===== config.mk =====
export PLATFORM = ihp-sg13g2
export DESIGN_NAME = trajectory_driver_flat
export DESIGN_NICKNAME = d
export VERILOG_FILES = /design/src/rtl/trajectory_if.sv /design/src/rtl/trajectory_driver.sv /design/src/flat_wrapper.sv
export SDC_FILE = /design/constraint.sdc
export NUM_CORES = 1
export LEC_CHECK = 0
export BUFFER_PORTS_ARGS = -buffer_cell sg13g2_buf_1
export CORE_MARGIN = 20
export CORE_UTILIZATION = 50
export CTS_CLUSTER_DIAMETER = 200
export DETAILED_ROUTE_END_ITERATION = 10
export GPL_TIMING_DRIVEN = 1
export HOLD_SLACK_MARGIN = 0.02
export PLACE_DENSITY = 0.71
export SETUP_SLACK_MARGIN = 0.5
export SLEW_MARGIN = 0
export SYNTH_ARGS = -nofsm -noshare
export SYNTH_HDL_FRONTEND = slang
export SYNTH_SLANG_ARGS = --single-unit
export TNS_END_PERCENT = 5

===== constraint.sdc =====
create_clock -name clk -period 3.7 [get_ports clk]
set_input_delay 0.37 -clock clk [delete_from_list [all_inputs] [get_ports clk]]
set_output_delay 0.37 -clock clk [all_outputs]
set_load 0.05 [all_outputs]

===== src/rtl/trajectory_if.sv =====
// Launch/step command bundle between a flight controller and the trajectory driver.
interface trajectory_if;
    logic       frame_tick;
    logic       launch;
    logic [9:0] launch_vx;
    logic       launch_dirx;
    logic [8:0] launch_vy;
    logic [8:0] launch_y;
    logic [1:0] dx;
    logic [1:0] dy;
    logic [9:0] vx;
    logic [8:0] vy;
    logic       busy;
    logic       done;

    modport master (
        output frame_tick, launch, launch_vx, launch_dirx, launch_vy, launch_y,
        input  dx, dy, vx, vy, busy, done
    );

    modport slave (
        input  frame_tick, launch, launch_vx, launch_dirx, launch_vy, launch_y,
        output dx, dy, vx, vy, busy, done
    );
endinterface


===== src/rtl/trajectory_driver.sv =====
// Ballistic flight sequencer: one step pulse per frame tick, gravity applied after each step,
// shadow y tracked to detect the floor.
module trajectory_driver #(
    parameter int unsigned GRAVITY  = 1,
    parameter int unsigned VMAX     = 15,
    parameter int unsigned FLOOR_Y  = 479,
    parameter int unsigned PULSE_HI = 2,
    parameter int unsigned PULSE_LO = 2
) (
    input  logic       clk,
    input  logic       rst_n,
    trajectory_if.slave bus
);

    typedef enum logic [2:0] {StIdle, StWaitTick, StPulse, StGap, StDone} state_e;

    localparam logic [7:0]        HiLast = 8'(PULSE_HI - 1);
    localparam logic [7:0]        LoLast = 8'(PULSE_LO - 1);
    localparam logic signed [11:0] VmaxS = 12'(VMAX);
    localparam logic [9:0]        FloorY = 10'(FLOOR_Y);

    state_e            state;
    logic signed [9:0] vel;
    logic [9:0]        shadow_y;
    logic [9:0]        cap_vx;
    logic              cap_dirx;
    logic [7:0]        cnt;
    logic [1:0]        dx_q, dy_q;
    logic [9:0]        vx_q;
    logic [8:0]        vy_q;
    logic              busy_q, done_q;

    logic [9:0]         vel_mag;
    logic [8:0]         step_mag;
    logic signed [11:0] y_sum;
    logic [9:0]         y_next;
    logic signed [11:0] vel_inc;
    logic signed [9:0]  vel_next;

    always_comb begin
        vel_mag  = vel[9] ? 10'($unsigned(-vel)) : 10'($unsigned(vel));
        // Upward moves never carry the object above the top edge.
        step_mag = (vel[9] && (vel_mag > shadow_y)) ? shadow_y[8:0] : vel_mag[8:0];
        y_sum    = $signed({2'b00, shadow_y}) + $signed({{2{vel[9]}}, vel});
        if (y_sum < 12'sd0) begin
            y_next = 10'd0;
        end else if (y_sum > 12'sd1023) begin
            y_next = 10'd1023;
        end else begin
            y_next = y_sum[9:0];
        end
        vel_inc  = $signed({{2{vel[9]}}, vel}) + $signed(12'(GRAVITY));
        vel_next = (vel_inc > VmaxS) ? VmaxS[9:0] : vel_inc[9:0];
    end

    always_ff @(posedge clk or negedge rst_n) begin
        if (!rst_n) begin
            state    <= StIdle;
            vel      <= '0;
            shadow_y <= '0;
            cap_vx   <= '0;
            cap_dirx <= 1'b0;
            cnt      <= '0;
            dx_q     <= 2'b00;
            dy_q     <= 2'b00;
            vx_q     <= '0;
            vy_q     <= '0;
            busy_q   <= 1'b0;
            done_q   <= 1'b0;
        end else begin
            case (state)
                StIdle: begin
                    done_q <= 1'b0;
                    if (bus.launch) begin
                        cap_vx   <= bus.launch_vx;
                        cap_dirx <= bus.launch_dirx;
                        vel      <= -$signed({1'b0, bus.launch_vy});
                        shadow_y <= {1'b0, bus.launch_y};
                        busy_q   <= 1'b1;
                        state    <= StWaitTick;
                    end
                end
                StWaitTick: begin
                    if (bus.frame_tick) begin
                        vx_q  <= cap_vx;
                        vy_q  <= step_mag;
                        dx_q  <= {1'b1, cap_dirx};
                        dy_q  <= {1'b1, ~vel[9]};
                        cnt   <= '0;
                        state <= StPulse;
                    end
                end
                StPulse: begin
                    if (cnt == HiLast) begin
                        dx_q[1] <= 1'b0;
                        dy_q[1] <= 1'b0;
                        cnt     <= '0;
                        state   <= StGap;
                    end else begin
                        cnt <= cnt + 8'd1;
                    end
                end
                StGap: begin
                    if (cnt == LoLast) begin
                        shadow_y <= y_next;
                        vel      <= vel_next;
                        if (y_next >= FloorY) begin
                            done_q <= 1'b1;
                            state  <= StDone;
                        end else begin
                            state <= StWaitTick;
                        end
                    end else begin
                        cnt <= cnt + 8'd1;
                    end
                end
                StDone: begin
                    done_q <= 1'b0;
                    busy_q <= 1'b0;
                    state  <= StIdle;
                end
                default: state <= StIdle;
            endcase
        end
    end

    assign bus.dx   = dx_q;
    assign bus.dy   = dy_q;
    assign bus.vx   = vx_q;
    assign bus.vy   = vy_q;
    assign bus.busy = busy_q;
    assign bus.done = done_q;

endmodule

===== src/flat_wrapper.sv =====
// flat-port wrapper written by rule: the top's interface ports become plain ports
module trajectory_driver_flat 
#(
    parameter int unsigned GRAVITY  = 1,
    parameter int unsigned VMAX     = 15,
    parameter int unsigned FLOOR_Y  = 479,
    parameter int unsigned PULSE_HI = 2,
    parameter int unsigned PULSE_LO = 2
)
  (clk, rst_n, bus_frame_tick, bus_launch, bus_launch_vx, bus_launch_dirx, bus_launch_vy, bus_launch_y, bus_dx, bus_dy, bus_vx, bus_vy, bus_busy, bus_done);
  trajectory_if bus_i ();
  input  logic clk;
  input  logic rst_n;
  input wire logic [$bits(bus_i.frame_tick)-1:0] bus_frame_tick;
  input wire logic [$bits(bus_i.launch)-1:0] bus_launch;
  input wire logic [$bits(bus_i.launch_vx)-1:0] bus_launch_vx;
  input wire logic [$bits(bus_i.launch_dirx)-1:0] bus_launch_dirx;
  input wire logic [$bits(bus_i.launch_vy)-1:0] bus_launch_vy;
  input wire logic [$bits(bus_i.launch_y)-1:0] bus_launch_y;
  output wire logic [$bits(bus_i.dx)-1:0] bus_dx;
  output wire logic [$bits(bus_i.dy)-1:0] bus_dy;
  output wire logic [$bits(bus_i.vx)-1:0] bus_vx;
  output wire logic [$bits(bus_i.vy)-1:0] bus_vy;
  output wire logic [$bits(bus_i.busy)-1:0] bus_busy;
  output wire logic [$bits(bus_i.done)-1:0] bus_done;
  assign bus_i.frame_tick = bus_frame_tick;
  assign bus_i.launch = bus_launch;
  assign bus_i.launch_vx = bus_launch_vx;
  assign bus_i.launch_dirx = bus_launch_dirx;
  assign bus_i.launch_vy = bus_launch_vy;
  assign bus_i.launch_y = bus_launch_y;
  assign bus_dx = bus_i.dx;
  assign bus_dy = bus_i.dy;
  assign bus_vx = bus_i.vx;
  assign bus_vy = bus_i.vy;
  assign bus_busy = bus_i.busy;
  assign bus_done = bus_i.done;
  trajectory_driver #(.GRAVITY(GRAVITY), .VMAX(VMAX), .FLOOR_Y(FLOOR_Y), .PULSE_HI(PULSE_HI), .PULSE_LO(PULSE_LO)) u_core (.clk(clk), .rst_n(rst_n), .bus(bus_i));
endmodule

==> reports/qor.tcl, run 1 <==
set qor(grt_pass1_wl_mm) 22.6
set qor(tritoncts_clock_tree) {done}
set qor(antenna_left) 0
set qor(synthesized_area_per_cell_sq_um) 15.8
set qor(max_clock_freq_ghz) 0.435
set qor(p_per_area_nw_per_um2) 457
set qor(max-clock-path-buffers) 2
set qor(clkTransAtPathRegs_ns) 0.03
set qor(arrival_time_reported_for_the_critical_path_endpoint_ns) 2.51
set qor(synth.distinct_cells) 35
set qor(globalplace.congestion) 0.473
set qor(core.rowCount) 31
set qor(timing_worst_setup_path_type) {reg -> reg}
set qor(boundaryPins) 58
set qor(setup.worst_path.end_class) {flip-flop}
set qor(peakVddDrop_mv) 8.02
set qor(cts_setup_buffers) 0
set qor(hold_buffers) 0
set qor(final_cell_count_no_fill) 558
set qor(reg2regPathDepth) 12
set qor(hpwl_mm) 11.2
set qor(setup.reg_to_reg.worst_slack_ns) 1.40
set qor(dpl.cell_count) 527
set qor(finClkSkew_ns) 0.00937
set qor(drt-pass1-iter-count) 5
set qor(die_height_um) 163
set qor(use_metal4) 0.000520
set qor(first_drt_iteration_drcs) 234
set qor(synth_ff_type) {dfrbpq_1}
set qor(grt_busiest_layer) {Metal2}
set qor(design.core.area_sq_um) 14300
set qor(failed_checks) {fanout limit}
set qor(resize_count_post_cts) 0
set qor(floorplan.initialDensity) 0.526
set qor(synth.yosys.warnings) 1
set qor(cts-buffers-inserted) 17
set qor(total_drc_errors_in_the_routed_layout) 0
set qor(die_area_sq_um) 26500
set qor(timing.max_slew.rel_slack) 0.824
set qor(cts_num_sinks) 66
set qor(wire_per_inst_um) 25.8
set qor(setup_viol_count_final) 0
set qor(areaGrowthSynthToFinish_pct) 8.11
set qor(drv_fanout) 1
set qor(ys_seq_area_frac) 0.429
set qor(drt-vias-per-instance) 6.44
set qor(fin_worst_hold_slack_ns) 0.225
set qor(placement.io_buffers) 57
set qor(unrepaired_setup_endpoints_after_global_routing) {false}
set qor(cap_viol_max_count) 0
set qor(well_tap_count) 0
set qor(vias_in_the_first_global_route) 3553
set qor(run_status) {complete, but fails checks}
set qor(fin_crit_sh) 0.621
set qor(postRouteWirelength_mm) 14.4
set qor(cp_data_required_time_ns) 3.91
set qor(synthesis.nets) 510
set qor(clockRootBuffer) {buf_4}
set qor(antenna_violations_before_repair) 0
set qor(grt_util_metal2) 0.199
set qor(drive_above_1_share) 0.0430
set qor(nNetsFinal) 579
set qor(period_needed_ns) 2.30
set qor(hold_path.class) {in -> reg}
set qor(via_count) 3593
set qor(report.power.total_mw) 3.73
set qor(metal3_usage) 0.111
set qor(antennaDiodeCount) 0
set qor(grt_max_degree) 17
set qor(final_slew_violations) 0
set qor(worst-path-max-fanout) 8
set qor(netlist_instances) 477
set qor(gr-usage-all-layers) 0.0748
set qor(dieWidth_um) 163
set qor(final_hold_viol_count) 0
set qor(worst_slew_pin_slew_ns) 0.442
set qor(globalRouteOverflowTotal) 0
set qor(leakagePower_nw) 422
set qor(cell_depth_of_the_worst_min_delay_path) 3
set qor(totalNegativeSetupSlack_ns) 0
set qor(setup.worst_path.start_class) {flip-flop}
set qor(insertion_delay_ns) 0.33
set qor(cts-htree-levels) 4
set qor(syn_area_sq_um) 7540
set qor(final_core_utilization) 0.568
set qor(register_bit_total_from_synthesis) 66
-- worst max-delay path, cell delays in order, from the launching register on --
cell and delay (ns):
dfrbpq_1 0.20, buf_1 0.17, or2_1 0.12, a221oi_1 0.08, or3_1 0.19, a221oi_1 0.39
a21oi_1 0.14, o21ai_1 0.17, a21oi_2 0.14, buf_1 0.15, buf_1 0.15, mux2_1 0.15
mux2_1 0.12
-- registers in the layout, indices dropped and copies added (netlist names) --
name,cells
u_core.bus.done,1
u_core.shadow_y,10
u_core.cap_vx,10
u_core.bus.dx,1
u_core.bus.vy,9
u_core.state,3
u_core.cap_dirx,1
u_core.bus.vx,10
u_core.vel,10
u_core.bus.busy,1
u_core.bus.dy,2
u_core.cnt,8
-- cell families (layout without fill, tap and decap cells) --
logic type / after synthesis / after routing / synth area share
flip-flops: 66 / 66 / 0.429
AO/OA/AOI/OAI: 114 / 114 / 0.151
XOR/XNOR: 39 / 39 / 0.0751
multiplexers: 24 / 24 / 0.0578
buffers and inverters: 61 / 142 / 0.0833
AND/OR/NAND/NOR: 173 / 173 / 0.204
-- metal layers --
layer | routed length (um) | vias up
Metal4 | 625 | 2
Metal3 | 5870 | 114
Metal5 | 14 | -
Metal1 | - | 1841
Metal2 | 7870 | 1636
-- cell type report --
cell class	instances	area (sq um)
clock inverter	14	76.2
fill	828	6190
multi-input combinational	350	3680
inverter	19	103
timing repair buffer	92	668
clock buffer	17	392
sequential	66	3230
-- cells in the mapped netlist, types with 3 or more instances --
| cell type | instances | area [sq um] |
|---|---|---|
| a22oi_1 | 12 | 130 |
| inv_1 | 19 | 103 |
| nand3_1 | 20 | 181 |
| a21o_1 | 6 | 76.2 |
| and2_1 | 11 | 99.8 |
| xor2_1 | 12 | 174 |
| nor2_1 | 45 | 327 |
| buf_2 | 10 | 90.7 |
| nor2b_1 | 10 | 90.7 |
| or2_1 | 6 | 54.4 |
| nor4_1 | 7 | 76.2 |
| xnor2_1 | 27 | 392 |
| buf_4 | 6 | 87.1 |
| and4_1 | 4 | 58.1 |
| or4_1 | 4 | 58.1 |
| buf_1 | 19 | 138 |
| dfrbpq_1 | 66 | 3230 |
| mux2_1 | 24 | 435 |
| a21oi_1 | 36 | 327 |
| buf_8 | 5 | 118 |
| nor3_1 | 9 | 81.6 |
| or3_1 | 3 | 38.1 |
| nand3b_1 | 3 | 38.1 |
| a221oi_1 | 8 | 116 |
| nand2_1 | 37 | 269 |
| o21ai_1 | 49 | 445 |
| nand2b_1 | 6 | 54.4 |
-- placed cells by master, fill, tap and decap left out, drive strengths merged --
| master | Yosys | routed |
|---|---|---|
| nor2b | 10 | 10 |
| and4 | 4 | 4 |
| buf | 42 | 109 |
| nor4 | 9 | 9 |
| nand2 | 37 | 37 |
| nor3 | 9 | 9 |
| o21ai | 49 | 49 |
| inv | 19 | 33 |
| nand3 | 20 | 20 |
| nor2 | 46 | 46 |
| a22oi | 12 | 12 |
| dfrbpq | 66 | 66 |
| nand2b | 6 | 6 |
| or2 | 6 | 6 |
| nand4 | 2 | 2 |
| or4 | 4 | 4 |
| xnor2 | 27 | 27 |
| and3 | 2 | 2 |
| nand3b | 3 | 3 |
| and2 | 12 | 12 |
| mux2 | 24 | 24 |
| or3 | 3 | 3 |
| a21oi | 38 | 38 |
| a21o | 7 | 7 |
| xor2 | 12 | 12 |
| a221oi | 8 | 8 |
-- path summary, 6_finish.rpt --
| check | start | to |
|---|---|---|
| worst max register to register | u_core.vel[1] | u_core.bus.vy[0] |
| min in group asynchronous | rst_n | u_core.vel[0] |
| worst min-delay path | bus_launch_y[3] | u_core.shadow_y[3] |
| max in group asynchronous | rst_n | u_core.bus.vy[6] |
| worst max-delay path | u_core.vel[1] | u_core.bus.vy[0] |
| worst min register to register | u_core.bus.vy[1] | u_core.bus.vy[1] |
-- through the flow --
stage          setup slack (ns)  instance area (sq um)
5_1_grt                    1.24                   8150
4_1_cts                    1.43                   8150
3_5_place_dp               1.45                   7680
2_1_floorplan              1.94                   7540
3_3_place_gp               1.52                   7680
6_report                   1.40                   8150
-- power by group --
part	internal, mW	total, mW	switching (mW)
clock	0.337	0.554	0.216
sequential	1.41	1.59	0.185
combinational	0.585	1.58	0.994
total	2.33	3.73	1.40
Power figures use the tool's default switching activity.
==> inputs of run 2 (changes only) <==
PLACE_DENSITY = 0.74   (was 0.71)
clock period = 1.9 ns   (was 3.7 ns; I/O delays follow)
==> run 2 against run 1 <==
The flow still finishes with violations (fanout limit); design area is 4.5% higher; non-clock buffer count increased by 32; utilization rose by 2.5 points; sequential cell count is the same; critical path depth did not move; clock-buffer cell count did not move; routed wire length grew 3.6%; final cell count up 5.7%; via count rose by 3.1%; combinational power increased by 110%; first-iteration DRC count is the same; die area unchanged; largest power group is now combinational cells; highest routed layer is now Metal4.
==> reports/qor.tcl, run 2 (synthesized netlist as in run 1, its figures left out) <==
set qor(fin_worst_hold_slack_ns) 0.0465 ;# -0.178 ns
set qor(unrepaired_setup_endpoints_after_global_routing) {true}
set qor(drv_fanout) 1 ;# unchanged
set qor(internal_power_mw) 4.71 ;# +100%
set qor(placement.setup.worst_slack_ns) -0.0416 ;# -1.49 ns
set qor(final_slew_violations) 0 ;# unchanged
set qor(nNetsFinal) 611 ;# +5.5%
set qor(antenna_left) 0 ;# unchanged
set qor(worst-path-max-fanout) 5 ;# -3
set qor(antennaDiodeCount) 0 ;# unchanged
set qor(setup.worst_path.start_class) {flip-flop}
set qor(arrival_time_reported_for_the_critical_path_endpoint_ns) 2.02 ;# -0.49 ns
set qor(layout_common_cells) {109 x buf_1, 61 x dfrbpq_1, 49 x o21ai_1, 43 x nor2_1, 36 x nand2_1}
set qor(grt_pass1_wl_mm) 23.8 ;# +5.4%
set qor(boundaryPins) 58 ;# unchanged
set qor(timing_worst_setup_path_type) {reg -> reg}
set qor(wire_per_inst_um) 25.2 ;# -2.1%
set qor(final_hold_viol_count) 0 ;# unchanged
set qor(core.rowCount) 31 ;# unchanged
set qor(peakVddDrop_mv) 12.2 ;# +52%
set qor(vias_in_the_first_global_route) 3733 ;# +5.1%
set qor(globalRouteOverflowTotal) 0 ;# unchanged
set qor(well_tap_count) 0 ;# unchanged
set qor(clkPwrFrac) 0.143 ;# -0.006
set qor(hold_path.class) {in -> reg}
set qor(cts-htree-levels) 4 ;# unchanged
set qor(setup_viol_count_final) 0 ;# unchanged
set qor(setup.worst_path.end_class) {flip-flop}
set qor(fin_crit_sh) 0.957 ;# +0.336
set qor(globalplace.congestion) 0.473 ;# -0.11%
set qor(via_count) 3703 ;# +3.1%
set qor(die_area_sq_um) 26500 ;# unchanged
set qor(cts_num_sinks) 66 ;# unchanged
set qor(most_common_cell_after_layout_fill_and_taps_aside) {buf_1}
set qor(hpwl_mm) 11.4 ;# +2.1%
set qor(run_status) {complete, but fails checks}
set qor(period_needed_ns) 1.82 ;# -0.479 ns
set qor(max-clock-path-buffers) 2 ;# unchanged
set qor(finClkSkew_ns) 0.00498 ;# -0.00439 ns
set qor(cts-buffers-inserted) 17 ;# unchanged
set qor(finalWorstSetupSlack_ns) 0.0817 ;# -1.32 ns
set qor(power_switching_mw) 2.79 ;# +100%
set qor(cap_viol_max_count) 0 ;# unchanged
set qor(floorplan.initialDensity) 0.526 ;# unchanged
set qor(first_drt_iteration_drcs) 234 ;# unchanged
set qor(total_drc_errors_in_the_routed_layout) 0 ;# unchanged
set qor(slowest_stage) {dfrbpq_2}
set qor(areaGrowthSynthToFinish_pct) 12.9
set qor(timing.critical_path.cells) {or2_1 -> a221oi_1 -> or3_1 -> a221oi_1 -> buf_4 -> buf_1 -> a21o_1 -> a21o_1 -> a221oi_1 -> a221oi_1 -> or3_1 -> o21ai_1}
set qor(placement.io_buffers) 57 ;# unchanged
set qor(clockRootBuffer) {buf_4}
set qor(final_design_area_no_fill_sq_um) 8510 ;# +4.5%
set qor(failed_checks) {fanout limit}
set qor(worst_slew_pin_slew_ns) 0.305 ;# -0.137 ns
set qor(crit_path_frequent_cell) {a221oi_1}
set qor(dieWidth_um) 163 ;# unchanged
set qor(tritoncts_clock_tree) {done}
set qor(crit_path_max_incr_delay_ns) 0.21 ;# -0.18 ns
set qor(power_frac_seq) 0.408 ;# -0.020
set qor(design.core.area_sq_um) 14300 ;# unchanged
set qor(insertion_delay_ns) 0.33 ;# about the same
set qor(cp_data_required_time_ns) 2.10 ;# -1.81 ns
set qor(drt-vias-per-instance) 6.28 ;# -2.5%
set qor(grt_max_degree) 17 ;# unchanged
set qor(timing.max_slew.rel_slack) 0.879 ;# +0.0547
set qor(drt-pass1-iter-count) 4 ;# -1
set qor(postRouteWirelength_mm) 14.9 ;# +3.6%
set qor(gr-usage-all-layers) 0.0780 ;# +0.00324
set qor(antenna_violations_before_repair) 0 ;# unchanged
set qor(p_per_area_nw_per_um2) 882 ;# +93%
set qor(dpl_cell_area_sq_um) 7830 ;# +2.0%
set qor(power_switching_share) 0.372 ;# -0.00241
set qor(leakagePower_nw) 413 ;# -2.0%
set qor(report.power.total_mw) 7.51 ;# +100%
set qor(power.share.combinational) 0.450 ;# +0.026
set qor(drive_above_1_share) 0.0797 ;# +0.0367
set qor(clkTransAtPathRegs_ns) 0.03 ;# about the same
set qor(max_clock_freq_ghz) 0.550 ;# +26%
set qor(die_height_um) 163 ;# unchanged
[run 2: cell count changes in the layout (fill, tap and decap cells not counted), sizes merged]
cell and delta:
buf +29, dlygate4sd3 +3
[run 2: final timing paths]
path	startpoint	end	slack, ns	cells past startpoint
setup / recovery	u_core.vel[1]	u_core.bus.done	0.08	12
hold / removal	bus_launch_y[2]	u_core.shadow_y[2]	0.05	3
setup reg to reg	u_core.vel[1]	u_core.bus.done	0.08	12
hold reg to reg	u_core.bus.vy[3]	u_core.bus.vy[3]	0.28	2
max in group asynchronous	rst_n	u_core.cnt[7]	1.21	3
min in group asynchronous	rst_n	u_core.shadow_y[2]	0.23	1
[run 2: through the flow]
step           TNS, ns  utilization  instances
2_1_floorplan        0            -        477
3_3_place_gp         0        0.546        544
3_5_place_dp   -0.0486        0.546        544
4_1_cts              0        0.588        585
5_1_grt        -0.0158        0.594        590
6_report             0        0.594        590
[run 2: final cells by class]
type	instances	area, sq um
clock buffers	17	392
clock inverters	14	76.2
fillers	773	5830
inverters	19	103
multi-input cells	350	3710
flip-flops and latches	66	3240
repair buffers	124	989
[run 2: metal layers]
layer	vias up	track usage	wire, um
Metal3	110	0.111	5950
Metal1	1911	-	-
Metal4	0	0.000347	692
Metal2	1682	0.213	8250
Metal5	-	0	0
[run 2: power by group through the flow]
stage                     registers (mW)  clock network, mW  logic, mW
after floorplan                     3.29                  0       2.37
after global placement              3.05                  0       3.10
after detailed placement            3.08                  0       3.18
after CTS                           3.06               1.08       3.30
after global routing                3.11               1.15       3.68
final                               3.06               1.07       3.38
[run 2: repair_timing]
action / 4_1_cts / 5_1_grt
resized for setup: 12 / 5
endpoints found under the hold margin: 0 / 3
gates cloned: 0 / 0
hold buffers: 0 / 3
endpoints found under the setup margin: 35 / 44
pin swaps: 12 / 6
setup buffers: 10 / 2
[run 2: worst max-delay path, delay by kind of cell, from the launching register on]
kind	cells	cell delay, ns
compound gates	7	0.85
simple gates	3	0.42
flops	1	0.21
buf+inv	2	0.20
==> inputs of run 3 (changes only) <==
PLACE_DENSITY = 0.76   (was 0.74)
==> run 3 against run 2 <==
The flow still finishes with violations (fanout limit); maximum frequency shrank 3.1%; final cell count rose by 1.0%; sequential power about the same; register-to-register slack lost 0.06 ns; critical path type unchanged; largest power group unchanged.
==> reports/qor.tcl, run 3 (synthesized netlist as in run 1, its figures left out) <==
set qor(drt-pass1-iter-count) 4 ;# unchanged
set qor(unrepaired_setup_endpoints_after_global_routing) {true}
set qor(globalRouteOverflowTotal) 0 ;# unchanged
set qor(setup.reg_to_reg.worst_slack_ns) 0.02 ;# -0.06 ns
set qor(cell_depth_of_the_worst_min_delay_path) 2 ;# -1
set qor(period_needed_ns) 1.88 ;# +0.0583 ns
set qor(first_drt_iteration_drcs) 280 ;# +20%
set qor(worst-path-max-fanout) 6 ;# +1
set qor(p_per_area_nw_per_um2) 920 ;# +4.3%
set qor(worst_slew_pin_slew_ns) 0.311 ;# +0.00626 ns
set qor(drv_fanout) 1 ;# unchanged
set qor(crit_path_end) {u_core.bus.done}
set qor(crit_path_start) {u_core.shadow_y[0]}
set qor(report.power.total_mw) 8.10 ;# +7.9%
set qor(final_hold_viol_count) 0 ;# unchanged
set qor(nFillCells) 739 ;# -4.4%
set qor(well_tap_count) 0 ;# unchanged
set qor(total_drc_errors_in_the_routed_layout) 0 ;# unchanged
set qor(reg2reg_from) {u_core.shadow_y[0]}
set qor(leakagePower_nw) 403 ;# -2.5%
set qor(arrival_time_reported_for_the_critical_path_endpoint_ns) 2.08 ;# +0.06 ns
set qor(antenna_left) 0 ;# unchanged
set qor(postRouteWirelength_mm) 15.9 ;# +6.8%
set qor(tritoncts_clock_tree) {done}
set qor(placement.io_buffers) 57 ;# unchanged
set qor(hold_path.class) {in -> reg}
set qor(setup.worst_path.start_class) {flip-flop}
set qor(antenna_violations_before_repair) 0 ;# unchanged
set qor(setup_viol_count_final) 0 ;# unchanged
set qor(final_cell_count_no_fill) 596 ;# +1.0%
set qor(cts_num_sinks) 66 ;# unchanged
set qor(nNetsFinal) 617 ;# +0.98%
set qor(totalNegativeSetupSlack_ns) 0 ;# unchanged
set qor(areaGrowthSynthToFinish_pct) 16.9
set qor(antennaDiodeCount) 0 ;# unchanged
set qor(cts-buffers-inserted) 17 ;# unchanged
set qor(most_common_cell_after_layout_fill_and_taps_aside) {buf_1}
set qor(crit-reg2reg-capture) {u_core.bus.done}
set qor(finalWorstSetupSlack_ns) 0.0234 ;# -0.0583 ns
set qor(dieWidth_um) 163 ;# unchanged
set qor(boundaryPins) 58 ;# unchanged
set qor(globalplace.congestion) 0.479 ;# +1.4%
set qor(insertion_delay_ns) 0.34 ;# about the same
set qor(design.core.area_sq_um) 14300 ;# unchanged
set qor(wire_per_inst_um) 26.7 ;# +5.7%
set qor(die_height_um) 163 ;# unchanged
set qor(finClkSkew_ns) 0.0103 ;# +0.00536 ns
set qor(final_design_area_no_fill_sq_um) 8810 ;# +3.5%
set qor(die_area_sq_um) 26500 ;# unchanged
set qor(hpwl_mm) 11.7 ;# +2.5%
set qor(final_slew_violations) 0 ;# unchanged
set qor(core.rowCount) 31 ;# unchanged
set qor(reg2regPathDepth) 11 ;# -1
set qor(clockRootBuffer) {buf_4}
set qor(max_clock_freq_ghz) 0.533 ;# -3.1%
set qor(grt_max_degree) 17 ;# unchanged
set qor(dpl_cell_area_sq_um) 7810 ;# -0.30%
set qor(dpl.cell_count) 540 ;# -0.74%
set qor(vias_in_the_first_global_route) 3717 ;# -0.43%
set qor(cap_viol_max_count) 0 ;# unchanged
set qor(timing_worst_setup_path_type) {reg -> reg}
set qor(fin_crit_sh) 0.988 ;# +0.0307
set qor(timing.max_slew.rel_slack) 0.876 ;# -0.00250
set qor(clkTransAtPathRegs_ns) 0.03 ;# about the same
set qor(gr-usage-all-layers) 0.0795 ;# +0.00151
set qor(via_count) 3804 ;# +2.7%
set qor(cts-htree-levels) 4 ;# unchanged
set qor(grt_pass1_wl_mm) 23.9 ;# +0.70%
set qor(cp_data_required_time_ns) 2.10 ;# about the same
set qor(peakVddDrop_mv) 23.5 ;# +93%
set qor(setup.worst_path.end_class) {flip-flop}
set qor(failed_checks) {fanout limit}
set qor(drt-vias-per-instance) 6.38 ;# +1.7%
set qor(run_status) {complete, but fails checks}
set qor(placement.setup.worst_slack_ns) -0.0237 ;# +0.0179 ns
set qor(drive_above_1_share) 0.126 ;# +0.0462
set qor(layout_common_cells) {111 x buf_1, 57 x dfrbpq_1, 49 x o21ai_1, 36 x nand2_1, 35 x nor2_1}
set qor(floorplan.initialDensity) 0.526 ;# unchanged
set qor(max-clock-path-buffers) 2 ;# unchanged
-- run 3: cell count changes in the layout (fill, tap and decap cells not counted), sizes merged --
cell         change
buf              +5
dlygate4sd3      +1
-- run 3: what timing repair did --
item / CTS / global route
endpoints found under the setup margin: 37 / 42
hold endpoints to repair: 0 / 4
hold buffers: 0 / 4
gates cloned: 0 / 0
setup buffers: 14 / 7
gates resized for setup: 18 / 35
pin swaps: 13 / 27
-- run 3: final cells by class --
| type | instances | area (sq um) | share of cell area |
|---|---|---|---|
| Timing Repair Buffer | 130 | 1170 | 0.133 |
| Multi-Input combinational cell | 350 | 3820 | 0.433 |
| Clock buffer | 17 | 392 | 0.0445 |
| Clock inverter | 14 | 76.2 | 0.00865 |
| Inverter | 19 | 103 | 0.0117 |
| Sequential cell | 66 | 3250 | 0.369 |
-- run 3: report_power, final --
group / switching [mW] / internal [mW]
Sequential: 0.336 / 2.76
Clock: 0.422 / 0.656
Combinational: 2.26 / 1.67
-- run 3: how the worst min path moves through the flow --
stage / to / from / slack [ns]
2_1_floorplan: u_core.bus.busy / rst_n / 0.29
3_3_place_gp: u_core.bus.dy[0] / u_core.bus.dy[0] / 0.27
3_5_place_dp: u_core.bus.busy / u_core.bus.busy / 0.27
4_1_cts: u_core.cap_vx[6] / bus_launch_vx[6] / 0.03
5_1_grt: u_core.cap_vx[1] / bus_launch_vx[1] / 0.01
6_report: u_core.cap_vx[1] / bus_launch_vx[1] / 0.04
-- run 3: routing by layer --
metal	share of wire	routed length (um)	GRT usage
Metal2	0.55	8810	0.220
Metal3	0.39	6190	0.112
Metal4	0.056	897	0
Metal5	0	0	0
-- run 3: critical path, cell delays in order, from the launching register on --
cell	delay [ns]
dfrbpq_2	0.20
and2_2	0.11
a221oi_1	0.09
or3_1	0.18
a221oi_1	0.18
buf_4	0.16
o21ai_1	0.08
a21o_1	0.15
a221oi_1	0.16
a221oi_1	0.15
or3_1	0.18
o21ai_1	0.10
-- run 3: metrics by stage --
stage               hold slack, ns   util
detailed placement           0.275  0.544
CTS                         0.0315  0.590
finish                      0.0427  0.614
global route                0.0129  0.614
floorplan                    0.287      -
global placement             0.272  0.544
